$ cat src/rtl/fetch_unit_if.sv
// fetch_unit_if: groups every fetch-stage signal except clock and reset.
//   master modport : the fetch unit (drives the imem request and the IF/ID outputs)
//   slave modport  : the surroundings (IF/ID control, branch unit, instruction memory)
// Signals:
//   stall_i        downstream not accepting this cycle
//   redirect_i     taken branch/jump, refetch from redirect_pc_i
//   redirect_pc_i  redirect target
//   imem_req_o     fetch request this cycle
//   imem_addr_o    fetch address
//   imem_rdata_i   instruction word, valid the cycle after imem_req_o
//   valid_o        pc_o/pc_four_o/instr_o carry a real instruction
//   pc_o           PC of instr_o
//   pc_four_o      pc_o + 4
//   instr_o        fetched instruction
//   fetch_cnt_o    accepted-instruction count
//   bubble_cnt_o   bubble-cycle count
interface fetch_unit_if;
    logic        stall_i;
    logic        redirect_i;
    logic [31:0] redirect_pc_i;
    logic        imem_req_o;
    logic [31:0] imem_addr_o;
    logic [31:0] imem_rdata_i;
    logic        valid_o;
    logic [31:0] pc_o;
    logic [31:0] pc_four_o;
    logic [31:0] instr_o;
    logic [31:0] fetch_cnt_o;
    logic [31:0] bubble_cnt_o;

    modport master (
        input  stall_i, redirect_i, redirect_pc_i, imem_rdata_i,
        output imem_req_o, imem_addr_o, valid_o, pc_o, pc_four_o, instr_o,
               fetch_cnt_o, bubble_cnt_o
    );

    modport slave (
        output stall_i, redirect_i, redirect_pc_i, imem_rdata_i,
        input  imem_req_o, imem_addr_o, valid_o, pc_o, pc_four_o, instr_o,
               fetch_cnt_o, bubble_cnt_o
    );
endinterface

$ cat src/rtl/fetch_unit.sv
// fetch_unit: instruction fetch stage. Owns the PC, issues requests to a
// synchronous-read instruction memory and presents {pc, pc+4, instr} with a
// valid flag to the IF/ID register. A one-entry hold register absorbs
// downstream stalls; a redirect kills wrong-path fetches and refetches at once.
// Ports:
//   clk_i  clock, all state on the rising edge
//   rst_i  synchronous active-high reset
//   bus    fetch_unit_if.master (stall/redirect in, imem request/response,
//          IF/ID outputs, performance counters)
// Parameters:
//   RESET_PC  first fetch address after reset
// Optional feature:
//   FETCH_PERF_EN  when defined, fetch_cnt_o counts accepts and bubble_cnt_o
//                  counts non-reset cycles with valid_o low; otherwise both
//                  outputs are tied to 0 and no counter flops exist.
module fetch_unit #(
    parameter logic [31:0] RESET_PC = 32'h0000_0000
) (
    input  logic          clk_i,
    input  logic          rst_i,
    fetch_unit_if.master  bus
);
    typedef struct packed {
        logic [31:0] pc;
        logic [31:0] instr;
    } fetch_ent_t;

    logic [31:0] pc_q;
    logic        rsp_vld_q;
    logic [31:0] rsp_pc_q;
    logic        hold_vld_q;
    fetch_ent_t  hold_q;

    logic        valid;
    logic        accept;
    logic        req;
    logic [31:0] addr;
    fetch_ent_t  cur;

    // The hold entry, when present, is always older than any response, and
    // the two are never valid together (no request issues while stalled).
    always_comb begin
        cur = hold_vld_q ? hold_q : '{pc: rsp_pc_q, instr: bus.imem_rdata_i};
    end

    assign valid  = (hold_vld_q | rsp_vld_q) & ~bus.redirect_i & ~rst_i;
    assign accept = valid & ~bus.stall_i;
    assign req    = ~bus.stall_i & ~rst_i;
    assign addr   = bus.redirect_i ? bus.redirect_pc_i : pc_q;

    assign bus.imem_req_o  = req;
    assign bus.imem_addr_o = addr;
    assign bus.valid_o     = valid;
    // Data is gated to zero whenever nothing valid is presented, so an idle
    // or post-reset stage never shows stale memory contents.
    assign bus.pc_o        = valid ? cur.pc : 32'h0;
    assign bus.pc_four_o   = valid ? cur.pc + 32'd4 : 32'h0;
    assign bus.instr_o     = valid ? cur.instr : 32'h0;

    always_ff @(posedge clk_i) begin
        if (rst_i) begin
            pc_q       <= RESET_PC;
            rsp_vld_q  <= 1'b0;
            rsp_pc_q   <= 32'h0;
            hold_vld_q <= 1'b0;
            hold_q     <= '0;
        end else begin
            // Request side. A redirect under stall parks the target in pc_q
            // so it is the first address issued once the stall drops.
            if (req) begin
                pc_q      <= addr + 32'd4;
                rsp_vld_q <= 1'b1;
                rsp_pc_q  <= addr;
            end else begin
                rsp_vld_q <= 1'b0;
                if (bus.redirect_i)
                    pc_q <= bus.redirect_pc_i;
            end

            // Hold entry. A redirect discards it; the in-flight response is
            // discarded implicitly since valid_o is low in the redirect cycle.
            if (bus.redirect_i) begin
                hold_vld_q <= 1'b0;
            end else if (bus.stall_i && rsp_vld_q && !hold_vld_q) begin
                hold_vld_q   <= 1'b1;
                hold_q.pc    <= rsp_pc_q;
                hold_q.instr <= bus.imem_rdata_i;
            end else if (accept && hold_vld_q) begin
                hold_vld_q <= 1'b0;
            end
        end
    end

`ifdef FETCH_PERF_EN
    logic [31:0] fetch_cnt_q;
    logic [31:0] bubble_cnt_q;

    always_ff @(posedge clk_i) begin
        if (rst_i) begin
            fetch_cnt_q  <= 32'h0;
            bubble_cnt_q <= 32'h0;
        end else begin
            if (accept)
                fetch_cnt_q <= fetch_cnt_q + 32'd1;
            if (!valid)
                bubble_cnt_q <= bubble_cnt_q + 32'd1;
        end
    end

    assign bus.fetch_cnt_o  = fetch_cnt_q;
    assign bus.bubble_cnt_o = bubble_cnt_q;
`else
    assign bus.fetch_cnt_o  = 32'h0;
    assign bus.bubble_cnt_o = 32'h0;
`endif
endmodule

$ cat src/flat_wrapper.sv
// flat-port wrapper written by rule: the top's interface ports become plain ports
module fetch_unit_flat 
#(
    parameter logic [31:0] RESET_PC = 32'h0000_0000
)
  (clk_i, rst_i, bus_stall_i, bus_redirect_i, bus_redirect_pc_i, bus_imem_rdata_i, bus_imem_req_o, bus_imem_addr_o, bus_valid_o, bus_pc_o, bus_pc_four_o, bus_instr_o, bus_fetch_cnt_o, bus_bubble_cnt_o);
  fetch_unit_if bus_i ();
  input  logic clk_i;
  input  logic rst_i;
  input wire logic [$bits(bus_i.stall_i)-1:0] bus_stall_i;
  input wire logic [$bits(bus_i.redirect_i)-1:0] bus_redirect_i;
  input wire logic [$bits(bus_i.redirect_pc_i)-1:0] bus_redirect_pc_i;
  input wire logic [$bits(bus_i.imem_rdata_i)-1:0] bus_imem_rdata_i;
  output wire logic [$bits(bus_i.imem_req_o)-1:0] bus_imem_req_o;
  output wire logic [$bits(bus_i.imem_addr_o)-1:0] bus_imem_addr_o;
  output wire logic [$bits(bus_i.valid_o)-1:0] bus_valid_o;
  output wire logic [$bits(bus_i.pc_o)-1:0] bus_pc_o;
  output wire logic [$bits(bus_i.pc_four_o)-1:0] bus_pc_four_o;
  output wire logic [$bits(bus_i.instr_o)-1:0] bus_instr_o;
  output wire logic [$bits(bus_i.fetch_cnt_o)-1:0] bus_fetch_cnt_o;
  output wire logic [$bits(bus_i.bubble_cnt_o)-1:0] bus_bubble_cnt_o;
  assign bus_i.stall_i = bus_stall_i;
  assign bus_i.redirect_i = bus_redirect_i;
  assign bus_i.redirect_pc_i = bus_redirect_pc_i;
  assign bus_i.imem_rdata_i = bus_imem_rdata_i;
  assign bus_imem_req_o = bus_i.imem_req_o;
  assign bus_imem_addr_o = bus_i.imem_addr_o;
  assign bus_valid_o = bus_i.valid_o;
  assign bus_pc_o = bus_i.pc_o;
  assign bus_pc_four_o = bus_i.pc_four_o;
  assign bus_instr_o = bus_i.instr_o;
  assign bus_fetch_cnt_o = bus_i.fetch_cnt_o;
  assign bus_bubble_cnt_o = bus_i.bubble_cnt_o;
  fetch_unit #(.RESET_PC(RESET_PC)) u_core (.clk_i(clk_i), .rst_i(rst_i), .bus(bus_i));
endmodule
$ cat config.mk
export PLATFORM = asap7
export DESIGN_NAME = fetch_unit_flat
export DESIGN_NICKNAME = d
export VERILOG_FILES = /design/src/rtl/fetch_unit_if.sv /design/src/rtl/fetch_unit.sv /design/src/flat_wrapper.sv
export SDC_FILE = /design/constraint.sdc
export NUM_CORES = 1
export LEC_CHECK = 0
export BUFFER_PORTS_ARGS = -buffer_cell BUFx2_ASAP7_75t_R
export CORE_ASPECT_RATIO = 2
export CORE_MARGIN = 1
export CORE_UTILIZATION = 49
export CORNER = BC
export CTS_CLUSTER_DIAMETER = 8
export DETAILED_ROUTE_END_ITERATION = 7
export GPL_ROUTABILITY_DRIVEN = 0
export PLACE_DENSITY = 0.9
export SYNTH_ARGS = -nofsm -noshare
export SYNTH_HDL_FRONTEND = slang
export SYNTH_SLANG_ARGS = --single-unit
$ cat constraint.sdc
# times in ps, capacitances in fF
create_clock -name clk_i -period 310 [get_ports clk_i]
set_input_delay 62 -clock clk_i [delete_from_list [all_inputs] [get_ports clk_i]]
set_output_delay 62 -clock clk_i [all_outputs]
set_load 2 [all_outputs]
## Word level (Yosys, flattened, before mapping)

Cells that the tools add are included.

- Reduce and logical (&&, ||, !) cells: 7
- $add $sub $neg: 2
- Multiplexer cells: 9
- Bitwise operators: 8

Operators by type and width:

| operator | number |
|---|---|
| 2-to-1 mux 32 bit | 5 |
| adder 32 x 3 -> 32 bit, second input constant | 2 |
| 2-to-1 mux 64 bit | 1 |
| AND 1 bit | 4 |
| logical AND 1 bit | 3 |
| 2-to-1 mux 1 bit | 3 |
| inverter 1 bit | 3 |
| AND reduction 2 bit | 1 |
| nonzero test 2 bit | 1 |
| OR reduction 2 bit | 1 |
| zero test 1 bit | 1 |
| bitwise OR 1 bit | 1 |

- Logic and storage cells: 32
- Output and inout bits: 194
- Bits in registers: 130

## Logic depth before layout (Yosys ltp)

Gate-level depths: netlist (run 1).

- Word-level depth: 7
- Mapped depth: 10

## Least setup slack after synthesis (run 1)

OpenSTA, ideal clock, no wires.

- Path type: input to output
- From: input bus_redirect_i
- To: output bus_pc_o[0]
- Slack: -8.9 ps
- Stages: 10
- Data arrival time: 256.9 ps
- Cells stage by stage: BUFx3 > BUFx3 > BUFx3 > OR2x2 > AO21x1 > INVx1 > BUFx2 > BUFx2 > OA211x2 > BUFx2

- Longest elaborated chain between the ends: 4

Ends and longest elaborated chain:

| element | RTL line | text |
|---|---|---|
| from (decl) | flat_wrapper.sv:11 | `input wire logic [$bits(bus_i.redirect_i)-1:0] bus_redirect_i;` |
| inverter 1 bit (no source line) | -- |  |
| AND 1 bit (2 in series) | fetch_unit.sv:46 | `assign valid = (hold_vld_q \| rsp_vld_q) & ~bus.redirect_i & ~rst_i;` |
| 2-to-1 mux 32 bit | fetch_unit.sv:56 | `assign bus.pc_o = valid ? cur.pc : 32'h0;` |
| to (decl) | flat_wrapper.sv:17 | `output wire logic [$bits(bus_i.pc_o)-1:0] bus_pc_o;` |

Every way passes these cells.

## Worst setup path in the final report (run 1)

- From: register u_core.hold_vld_q
- To: output bus_pc_four_o[30]

- Longest elaborated chain between the ends: 4

Ends and longest elaborated chain:

| element | RTL line | text |
|---|---|---|
| from (decl) | fetch_unit.sv:31 | `logic hold_vld_q;` |
| from (signal assigned) | fetch_unit.sv:65 | `hold_vld_q <= 1'b0;` |
| from (signal assigned) | fetch_unit.sv:83 | `hold_vld_q <= 1'b0;` |
| from (signal assigned) | fetch_unit.sv:85 | `hold_vld_q <= 1'b1;` |
| parallel branches: the longest is 3 deep, another holds adder 32 x 3 -> 32 bit | -- |  |
| 2-to-1 mux 32 bit * | fetch_unit.sv:57 | `assign bus.pc_four_o = valid ? cur.pc + 32'd4 : 32'h0;` |
| to (decl) | flat_wrapper.sv:18 | `output wire logic [$bits(bus_i.pc_four_o)-1:0] bus_pc_four_o;` |

Mark *: on every way between the ends.

==> results of run 1 <==
-- layout by cell type (no fill, tap or decap), types with 3 or more instances in the layout --
cell type  count
NAND2x2        3
OR4x1         15
BUFx24         6
TIELOx1       64
OR2x2         19
AND2x2        62
OR3x1         28
DFFHQNx1     130
AOI211x1       3
AND3x1        17
OA211x2      138
BUFx2        170
BUFx4f         3
BUFx6f        19
AND2x4         3
XNOR2x2       13
AND4x1        12
NAND2x1      157
INVx3          5
AO21x2         3
BUFx3         89
NOR2x1        70
XOR2x2        12
NOR2x2         4
OA21x2         8
OAI21x1       12
AOI21x1        5
INVx1         51
AO21x1        69
BUFx12f        5
BUFx16f       16
NAND3x1        4
-- through the flow --
stage | setup TNS (ps) | instances | cell area [µm²]
2_1_floorplan | 0 | 1079 | 122
3_3_place_gp | -59.8 | 1348 | 136
3_5_place_dp | -84.7 | 1348 | 136
4_1_cts | -1257 | 1396 | 148
5_1_grt | -1687 | 1403 | 150
6_report | -1542 | 1403 | 150
-- critical path, cell delays in order (launching register included) --
cell and delay [ps]:
DFFHQNx1 40, BUFx3 20, OR4x1 24, OA31x2 21
OR4x2 39, OR3x1 26, BUFx6f 18, OR4x1 30
NAND2x1 9, BUFx3 14
-- registers in the layout, summed over array words and instances (netlist names) --
signal / cells
u_core.hold_vld_q: 1
u_core.rsp_pc_q: 32
u_core.hold_q: 64
u_core.pc_q: 32
u_core.rsp_vld_q: 1
-- cell families (layout without fill, tap and decap cells) --
kind of cell,count (synthesis),in the layout,share of synthesized area
AND/OR/NAND/NOR,400,400,0.300
AO/OA/AOI/OAI,249,249,0.230
buffers and inverters,211,373,0.119
flip-flops,130,130,0.317
XOR/XNOR,25,25,0.0335
other,1,64,0.000366
-- timing repair --
action	CTS	global route
setup buffers	12	9
resized for setup	52	25
pin swaps	11	17
endpoints found under the hold margin	0	0
endpoints found under the setup margin	53	56
gates cloned	4	1
-- routing by layer --
| metal | global-route usage | routed length, µm | vias up |
|---|---|---|---|
| M1 | - | - | 3731 |
| M2 | 0.202 | 898 | 4899 |
| M3 | 0.237 | 1490 | 603 |
| M4 | 0.0423 | 308 | 117 |
| M5 | 0.0342 | 106 | 0 |
| M6 | 0 | 0 | 0 |
| M7 | 0 | 0 | - |
-- path summary, 6_finish.rpt --
check,startpoint,endpoint,slack (ps),depth (start not counted)
worst max register to register,u_core.hold_vld_q,u_core.hold_q[5],53,8
worst min-delay path,bus_imem_rdata_i[26],u_core.hold_q[26],19,2
worst max-delay path,u_core.hold_vld_q,bus_pc_four_o[30],-64,9
worst min register to register,u_core.rsp_pc_q[31],u_core.hold_q[63],48,2
-- layout make-up --
type	count	area, µm²	share of cell area
Tap cell	162	4.72	0.0316
Tie cell	64	2.80	0.0187
Sequential cell	130	37.9	0.254
Clock buffer	26	8.08	0.0540
Multi-Input combinational cell	674	68.0	0.455
Clock inverter	6	0.496	0.00332
Inverter	54	2.42	0.0162
Timing Repair Buffer	287	25.1	0.168
-- where the power goes --
part | switching [mW] | internal (mW)
combinational | 0.154 | 0.156
sequential | 0.0279 | 0.674
clock | 0.323 | 0.767
-- cells in the mapped netlist --
library cell / n
OA211x2: 138
XNOR2x2: 13
NOR2x1: 74
BUFx2: 146
AO32x1: 2
INVx2: 1
INVx1: 53
AND4x1: 12
DFFHQNx1: 130
AND3x1: 17
AND2x2: 65
AOI211x1: 3
NAND3x1: 4
AO221x1: 1
OA31x2: 2
OR3x1: 28
BUFx3: 8
OR4x1: 17
OA222x2: 1
NOR3x1: 1
AO22x1: 2
OR2x2: 19
OA21x2: 8
OAI21x1: 12
AOI221x1: 1
AOI21x1: 5
OR5x1: 1
AO21x1: 72
TIELOx1: 1
AND5x1: 2
AOI22x1: 2
BUFx6f: 2
NAND2x1: 160
XOR2x2: 12
BUFx12f: 1
==> results.py, run 1 <==
metrics = {
    "run_status": {
        "status": "finished, violations left",
        "violations": "negative setup slack",
    },
    "timing": {
        "tightest_slew_ps": 144,
        "slew_violations": 0,
        "setup_slack_ps": -63.6,
        "finalSetupViolCount": 45,
        "rsz0062_at_grt": "true",
        "fin_crit_ps": 374,
        "clock_skew_ps": 9.50,
        "finalHoldViolCount": 0,
        "fin_crit_sh": 1.21,
        "slew_headroom": 0.550,
        "fin_worst_hold_slack_ps": 18.8,
        "max_freq_mhz": 2680,
    },
    "power": {
        "total_power_mw": 2.10,
        "max-vdd-ir-drop_uv": 10300,
        "power.leakage_nw": 108,
        "powerDensity_nw_per_um2": 14100,
    },
    "min_path": {
        "hold_class": "input port to flip-flop",
    },
    "worst_setup_path": {
        "end_kind": "output port",
        "crit_path_max_fanout": 16,
        "critical_path_arrival_ps": 312,
        "worstSetupPathType": "flip-flop to output port",
        "worstSetupStartpointType": "flip-flop",
        "crit_required_ps": 248,
    },
    "place": {
        "port-buffer-count": 197,
        "post-place-ws_ps": -8.62,
        "dp_hpwl_um": 2060,
    },
    "finish": {
        "final_util": 0.621,
        "layout-drive-gt1-share": 0.477,
        "fillers": 1196,
        "area_growth_pct": 25.1,
        "insertedDiodeCount": 0,
        "final_net_count": 1296,
    },
    "global_routing": {
        "grt_max_degree": 129,
        "grt_pass1_wl_um": 4310,
        "grt-ovfl-total": 0,
        "grt_util_all_layers": 0.106,
        "grt_pass1_vias": 8974,
    },
    "clock_network": {
        "cts-root-buf": "BUFx8",
        "hold_buffers": 0,
        "clock-sinks": 130,
        "clockBufferDepth": 2,
        "cts.clk_slew.worst_paths_ps": 10,
        "clock_latency_ps": 63,
        "cts_inserted_buffers": 17,
        "cts_tree": "built",
        "ctsHtreeMaxLevel": 4,
    },
    "floorplan": {
        "start_util": 0.496,
        "dieWidth_um": 13.0,
        "row_count": 81,
        "io_pins": 262,
        "die_area_um2": 314,
        "coreArea_um2": 241,
        "die_y_um": 24.1,
    },
    "run": {
        "max_cap_viol_count": 0,
    },
    "routing": {
        "wire_per_inst_um": 2.00,
        "drt-vias-per-instance": 6.66,
        "detail_route.iter0.violations": 162,
        "wl_um": 2800,
        "dr_total_vias": 9350,
        "drtPass1Iterations": 4,
        "drc_errors": 0,
        "ant_nets": 0,
    },
    "synth": {
        "seq_area_frac_synth": 0.317,
        "synth_cells": 1016,
        "ys_warn_count": 1,
        "synth_top_area_cell": "DFFHQNx1",
        "syn-cell-area_um2": 120,
        "synth_seq_cells": 130,
        "synthTopCellsByArea": "DFFHQNx1 32%, OA211x2 13%, NAND2x1 12%, BUFx2 8.9%, NOR2x1 5.4%",
        "post_synth.cell_area_avg_um2": 0.118,
        "synth_cell_types": 35,
        "yosysTopAreaCellShare": 0.317,
    },
}
Power figures use the tool's default switching activity.
==> run 2, diff against run 1 <==
--- a/config.mk
+++ b/config.mk
@@ -5,6 +5,7 @@
 export SDC_FILE = /design/constraint.sdc
 export NUM_CORES = 1
 export LEC_CHECK = 0
+export ABC_CLOCK_PERIOD_IN_PS = 310
 export BUFFER_PORTS_ARGS = -buffer_cell BUFx2_ASAP7_75t_R
 export CORE_ASPECT_RATIO = 2
 export CORE_MARGIN = 1
@@ -14,6 +15,7 @@
 export DETAILED_ROUTE_END_ITERATION = 7
 export GPL_ROUTABILITY_DRIVEN = 0
 export PLACE_DENSITY = 0.9
+export SKIP_CTS_REPAIR_TIMING = 1
 export SYNTH_ARGS = -nofsm -noshare
 export SYNTH_HDL_FRONTEND = slang
 export SYNTH_SLANG_ARGS = --single-unit
==> results.py, run 2 (synthesis gave the netlist of run 1 again) <==
metrics = {
    "clock_network": {
        "clock-sinks": 130,
        "cts.clk_slew.worst_paths_ps": 10,
        "ctsHtreeMaxLevel": 4,
        "cts-root-buf": "BUFx8",
        "cts_inserted_buffers": 17,
        "clock_latency_ps": 63,
        "clockBufferDepth": 2,
        "cts_tree": "built",
    },
    "power": {
        "p_switching_mw": 0.505,
        "power.leakage_nw": 107,
        "power_frac_comb": 0.148,
        "p_sw_frac": 0.240,
        "max-vdd-ir-drop_uv": 10300,
        "clockPowerShare": 0.519,
        "seqPwrFrac": 0.334,
        "p_int_mw": 1.60,
        "powerDensity_nw_per_um2": 14100,
    },
    "run": {
        "max_cap_viol_count": 0,
    },
    "timing": {
        "finalHoldViolCount": 0,
        "setup_slack_ps": -65.9,
        "tightest_slew_ps": 145,
        "clock_skew_ps": 9.61,
        "slew_violations": 0,
        "slew_headroom": 0.546,
        "rsz0062_at_grt": "true",
        "finalSetupViolCount": 57,
        "fin_crit_sh": 1.21,
        "max_freq_mhz": 2660,
        "fin_crit_ps": 376,
    },
    "floorplan": {
        "row_count": 81,
        "coreArea_um2": 241,
        "start_util": 0.496,
        "die_area_um2": 314,
        "die_y_um": 24.1,
        "io_pins": 262,
        "dieWidth_um": 13.0,
    },
    "finish": {
        "largest_register_ff_count": 64,
        "insertedDiodeCount": 0,
        "final_area_um2": 149,
        "reg.largest.list": "u_core.hold_q x64, u_core.pc_q x32, u_core.rsp_pc_q x32",
        "final_util": 0.619,
        "area_growth_pct": 24.7,
        "mostFrequentLayoutCells": "175 x BUFx2, 159 x NAND2x1, 138 x OA211x2, 130 x DFFHQNx1, 82 x BUFx3",
        "layout-drive-gt1-share": 0.475,
        "regMostFlops": "u_core.hold_q",
        "final_net_count": 1294,
        "final_common_cell": "BUFx2",
    },
    "worst_setup_path": {
        "r2r-end": "u_core.hold_q[10]",
        "worstSetupStartpointType": "flip-flop",
        "rr_startpoint": "u_core.hold_vld_q",
        "crit_path_max_fanout": 25,
        "r2r_cells": 7,
        "crit_required_ps": 248,
        "end_kind": "output port",
        "critical_path_arrival_ps": 314,
        "worstSetupPathType": "flip-flop to output port",
        "reg2reg_slack_ps": 67,
    },
    "routing": {
        "ant_nets": 0,
        "drtPass1Iterations": 4,
        "dr_total_vias": 9403,
        "drt-vias-per-instance": 6.71,
        "wire_per_inst_um": 2.00,
        "detail_route.iter0.violations": 155,
        "drc_errors": 0,
        "wl_um": 2800,
    },
    "min_path": {
        "hold_class": "input port to flip-flop",
        "hold_end": "u_core.hold_q[28]",
        "whs_path_depth": 2,
        "hp-start": "bus_imem_rdata_i[28]",
    },
    "place": {
        "port-buffer-count": 197,
        "postPlaceCellArea_um2": 136,
        "dp_hpwl_um": 2060,
    },
    "global_routing": {
        "grt-ovfl-total": 0,
        "grt_util_all_layers": 0.103,
        "grt_pass1_wl_um": 4200,
        "grt_max_degree": 129,
        "grt_pass1_vias": 8763,
    },
    "run_status": {
        "status": "finished, violations left",
        "violations": "negative setup slack",
    },
}
run 2: worst max-delay path, cell delays in order (launching register included):
cell and delay, ps:
DFFHQNx1 44, BUFx6f 19, INVx5 7, BUFx12f 14, AO21x1 24, OR5x1 34
OR3x2 28, BUFx6f 17, OR4x1 27, NAND2x1 10, BUFx3 14
run 2: worst max path at each step:
stage                      startpoint  depth (start not counted)  slack [ps]                 to
finish              u_core.hold_vld_q                         10         -66  bus_pc_four_o[27]
global route        u_core.hold_vld_q                         10         -66  bus_pc_four_o[27]
CTS                 u_core.hold_vld_q                          9         -73  bus_pc_four_o[24]
detailed placement  u_core.hold_vld_q                          9          -9  bus_pc_four_o[24]
global placement    u_core.hold_vld_q                          9          -6  bus_pc_four_o[24]
floorplan              bus_redirect_i                         10         0.1        bus_pc_o[0]
run 2: power groups by stage:
stage	Clock [mW]	Sequential [mW]	Combinational (mW)
after floorplan	0	0.715	0.247
after global placement	0	0.717	0.296
after detailed placement	0	0.718	0.298
after CTS	1.09	0.702	0.299
after global routing	1.11	0.703	0.324
final	1.09	0.701	0.310
run 2: cell type report:
class / instances / area [µm²]
tie cells: 64 / 2.80
clock buffers: 26 / 8.08
clock inverters: 6 / 0.496
repair buffers: 285 / 25.0
fillers: 1189 / 91.8
well taps: 162 / 4.72
flip-flops and latches: 130 / 37.9
multi-input cells: 674 / 67.7
inverters: 54 / 2.46
run 2: per-layer routing:
layer	track usage	wire, µm
M2	0.201	890
M3	0.226	1490
M4	0.0423	317
M5	0.0311	100
M6	0	0
M7	0	0
run 2: through the flow:
step           hold slack [ps]  cells  setup slack [ps]  setup TNS (ps)  power (mW)
5_1_grt                   19.7   1401             -66.3           -1813        2.14
3_3_place_gp              55.6   1348             -6.35           -59.8        1.01
3_5_place_dp              55.5   1348             -8.62           -84.7        1.02
2_1_floorplan             54.2   1079             0.141               0       0.962
4_1_cts                   21.7   1380             -72.7           -1877        2.09
6_report                  18.3   1401             -65.9           -1782        2.10
==> run 3, diff against run 2 <==
--- a/config.mk
+++ b/config.mk
@@ -5,16 +5,17 @@
 export SDC_FILE = /design/constraint.sdc
 export NUM_CORES = 1
 export LEC_CHECK = 0
+export ABC_AREA = 1
 export ABC_CLOCK_PERIOD_IN_PS = 310
 export BUFFER_PORTS_ARGS = -buffer_cell BUFx2_ASAP7_75t_R
 export CORE_ASPECT_RATIO = 2
 export CORE_MARGIN = 1
-export CORE_UTILIZATION = 49
+export CORE_UTILIZATION = 50
 export CORNER = BC
 export CTS_CLUSTER_DIAMETER = 8
 export DETAILED_ROUTE_END_ITERATION = 7
 export GPL_ROUTABILITY_DRIVEN = 0
-export PLACE_DENSITY = 0.9
+export PLACE_DENSITY = 0.91
 export SKIP_CTS_REPAIR_TIMING = 1
 export SYNTH_ARGS = -nofsm -noshare
 export SYNTH_HDL_FRONTEND = slang
==> results.py, run 3 <==
metrics = {
    "routing": {
        "ant_nets": 0,
        "detail_route.iter0.violations": 144,
        "drt-vias-per-instance": 6.48,
        "drc_errors": 0,
        "m2_length_um": 949,
        "dr_total_vias": 9656,
        "wire_per_inst_um": 1.97,
        "wl_um": 2940,
        "drtPass1Iterations": 4,
        "wl_m3_um": 1550,
        "wl_m4_um": 281,
    },
    "power": {
        "max-vdd-ir-drop_uv": 12800,
        "power.leakage_nw": 99.5,
        "powerDensity_nw_per_um2": 13100,
        "total_power_mw": 2.01,
    },
    "worst_setup_path": {
        "critPathBufInv": 4,
        "crit_path_max_fanout": 10,
        "reg2reg_slack_ps": 71,
        "end_kind": "output port",
        "crit_chain": "BUFx3 > BUFx6f > AO21x1 > NAND2x1 > NOR2x1 > NAND2x2 > NOR2x2 > BUFx3 > AOI21x1 > NOR2x1 > BUFx3",
        "worstSetupPathType": "flip-flop to output port",
        "cpMostUsedCell": "BUFx3",
        "cp_slowest_stage_delay_ps": 58,
        "slowest_stage": "DFFHQNx3",
        "critical_path_arrival_ps": 302,
        "worstSetupStartpointType": "flip-flop",
        "crit_required_ps": 248,
        "crit_family": "simple AND/OR/NAND/NOR gates",
    },
    "floorplan": {
        "io_pins": 262,
        "die_y_um": 24.6,
        "start_util": 0.508,
        "dieWidth_um": 13.3,
        "row_count": 83,
        "coreArea_um2": 252,
        "die_area_um2": 328,
    },
    "synth": {
        "synth_top_area_cell": "DFFHQNx1",
        "synth_cell_types": 34,
        "ys.flop_type": "DFFHQNx1",
        "syn-cell-area_um2": 128,
        "synth_seq_cells": 130,
        "yosysTopAreaCellShare": 0.296,
        "synth_cells": 1108,
        "synthTopCellsByArea": "DFFHQNx1 30%, NAND2x1 13%, NOR2x1 7.5%, BUFx2 6.0%, OA211x2 6.0%",
        "post_synth.cell_area_avg_um2": 0.115,
        "synth_most_common_cell": "NAND2x1",
        "ys_warn_count": 1,
        "async_flop_share": 0,
        "seq_area_frac_synth": 0.296,
        "synth.cells.most_frequent": "190 x NAND2x1, 130 x DFFHQNx1, 110 x NOR2x1",
    },
    "timing": {
        "rsz0062_at_grt": "true",
        "setup_slack_ps": -54.3,
        "max_freq_mhz": 2750,
        "finalHoldViolCount": 0,
        "fin_crit_ps": 364,
        "finalSetupViolCount": 72,
        "tightest_slew_ps": 163,
        "clock_skew_ps": 7.02,
        "fin_crit_sh": 1.18,
        "slew_headroom": 0.491,
        "slew_violations": 0,
    },
    "finish": {
        "final_util": 0.611,
        "insertedDiodeCount": 0,
        "layout-drive-gt1-share": 0.383,
        "final_net_count": 1379,
        "final_common_cell": "BUFx2",
        "regMostFlops": "u_core.hold_q",
        "largest_register_ff_count": 64,
        "mostFrequentLayoutCells": "195 x BUFx2, 188 x NAND2x1, 129 x DFFHQNx1, 110 x NOR2x1, 99 x INVx1",
        "reg.largest.list": "u_core.hold_q x64, u_core.pc_q x32, u_core.rsp_pc_q x32",
        "layout.cells.non_filler": 1490,
        "area_growth_pct": 20.3,
    },
    "clock_network": {
        "cts-root-buf": "BUFx8",
        "ctsHtreeMaxLevel": 4,
        "cts_inserted_buffers": 17,
        "clock_latency_ps": 61,
        "clockBufferDepth": 2,
        "cts.clk_slew.worst_paths_ps": 9,
        "cts_tree": "built",
        "clock-sinks": 130,
    },
    "global_routing": {
        "grt-ovfl-total": 0,
        "grt_pass1_vias": 9407,
        "grt_pass1_wl_um": 4540,
        "grt_util_all_layers": 0.107,
        "grt_max_degree": 86,
    },
    "place": {
        "dp_hpwl_um": 2300,
        "port-buffer-count": 197,
        "dp_cells": 1438,
    },
    "min_path": {
        "hold_class": "input port to flip-flop",
    },
    "run_status": {
        "status": "finished, violations left",
        "violations": "negative setup slack",
    },
    "run": {
        "max_cap_viol_count": 0,
    },
}
==> run 3: final cells by class <==
class	instances	area, µm²
Clock buffer	26	7.46
Clock inverter	6	0.598
Fill cell	1246	97.8
Inverter	113	5.21
Multi-Input combinational cell	736	74.4
Sequential cell	130	37.9
Tap cell	166	4.84
Tie cell	64	2.80
Timing Repair Buffer	249	20.6
==> run 3: per-layer routing <==
layer / up-vias / share of wire / global-route usage
M1: 3847 / - / -
M2: 5084 / 0.32 / 0.203
M3: 592 / 0.53 / 0.234
M4: 133 / 0.096 / 0.0419
M5: 0 / 0.054 / 0.0406
M6: 0 / 0 / 0
M7: - / 0 / 0
==> run 3: worst reg2reg max path: cells and delay by family (launching register included) <==
kind / cells / stage delay, ps
and+or+nand+nor: 2 / 83
AOI/OAI and AO/OA: 1 / 23
DFF: 1 / 56
buffers and inverters: 3 / 65
==> run 3: report_power, final <==
| part | internal, mW | switching, mW | leakage [nW] |
|---|---|---|---|
| Combinational | 0.118 | 0.168 | 70.3 |
| Clock | 0.706 | 0.325 | 7.93 |
| Sequential | 0.672 | 0.0186 | 21.3 |
| Total | 1.50 | 0.512 | 99.5 |
==> run 3: logic make-up (layout without fill, tap and decap cells) <==
family / Yosys count / in the layout / share of synthesized area
simple gates: 468 / 468 / 0.347
compound gates: 265 / 265 / 0.229
buf+inv: 241 / 394 / 0.124
flops: 130 / 130 / 0.296
xor+xnor: 3 / 3 / 0.00387
other cells: 1 / 64 / 0.000342
==> run 3: stage by stage <==
step | setup WS [ps] | instance area, µm² | setup TNS, ps | hold WS, ps
6_report | -54.3 | 154 | -1514 | 18.8
5_1_grt | -64.9 | 154 | -2156 | 16.8
4_1_cts | -58.3 | 151 | -1349 | 18.2
3_3_place_gp | 7.04 | 143 | 0 | 47.0
3_5_place_dp | 3.51 | 143 | 0 | 47.3
2_1_floorplan | 31.0 | 131 | 0 | 45.6
==> run 3: worst paths after layout <==
| check | startpoint | end | cells after the start |
|---|---|---|---|
| worst max-delay path | u_core.hold_vld_q | bus_pc_four_o[27] | 11 |
| worst max register to register | u_core.hold_vld_q | u_core.hold_q[11] | 6 |
| worst min-delay path | bus_stall_i | u_core.hold_vld_q | 3 |
| worst min register to register | u_core.rsp_pc_q[0] | u_core.rsp_pc_q[0] | 2 |
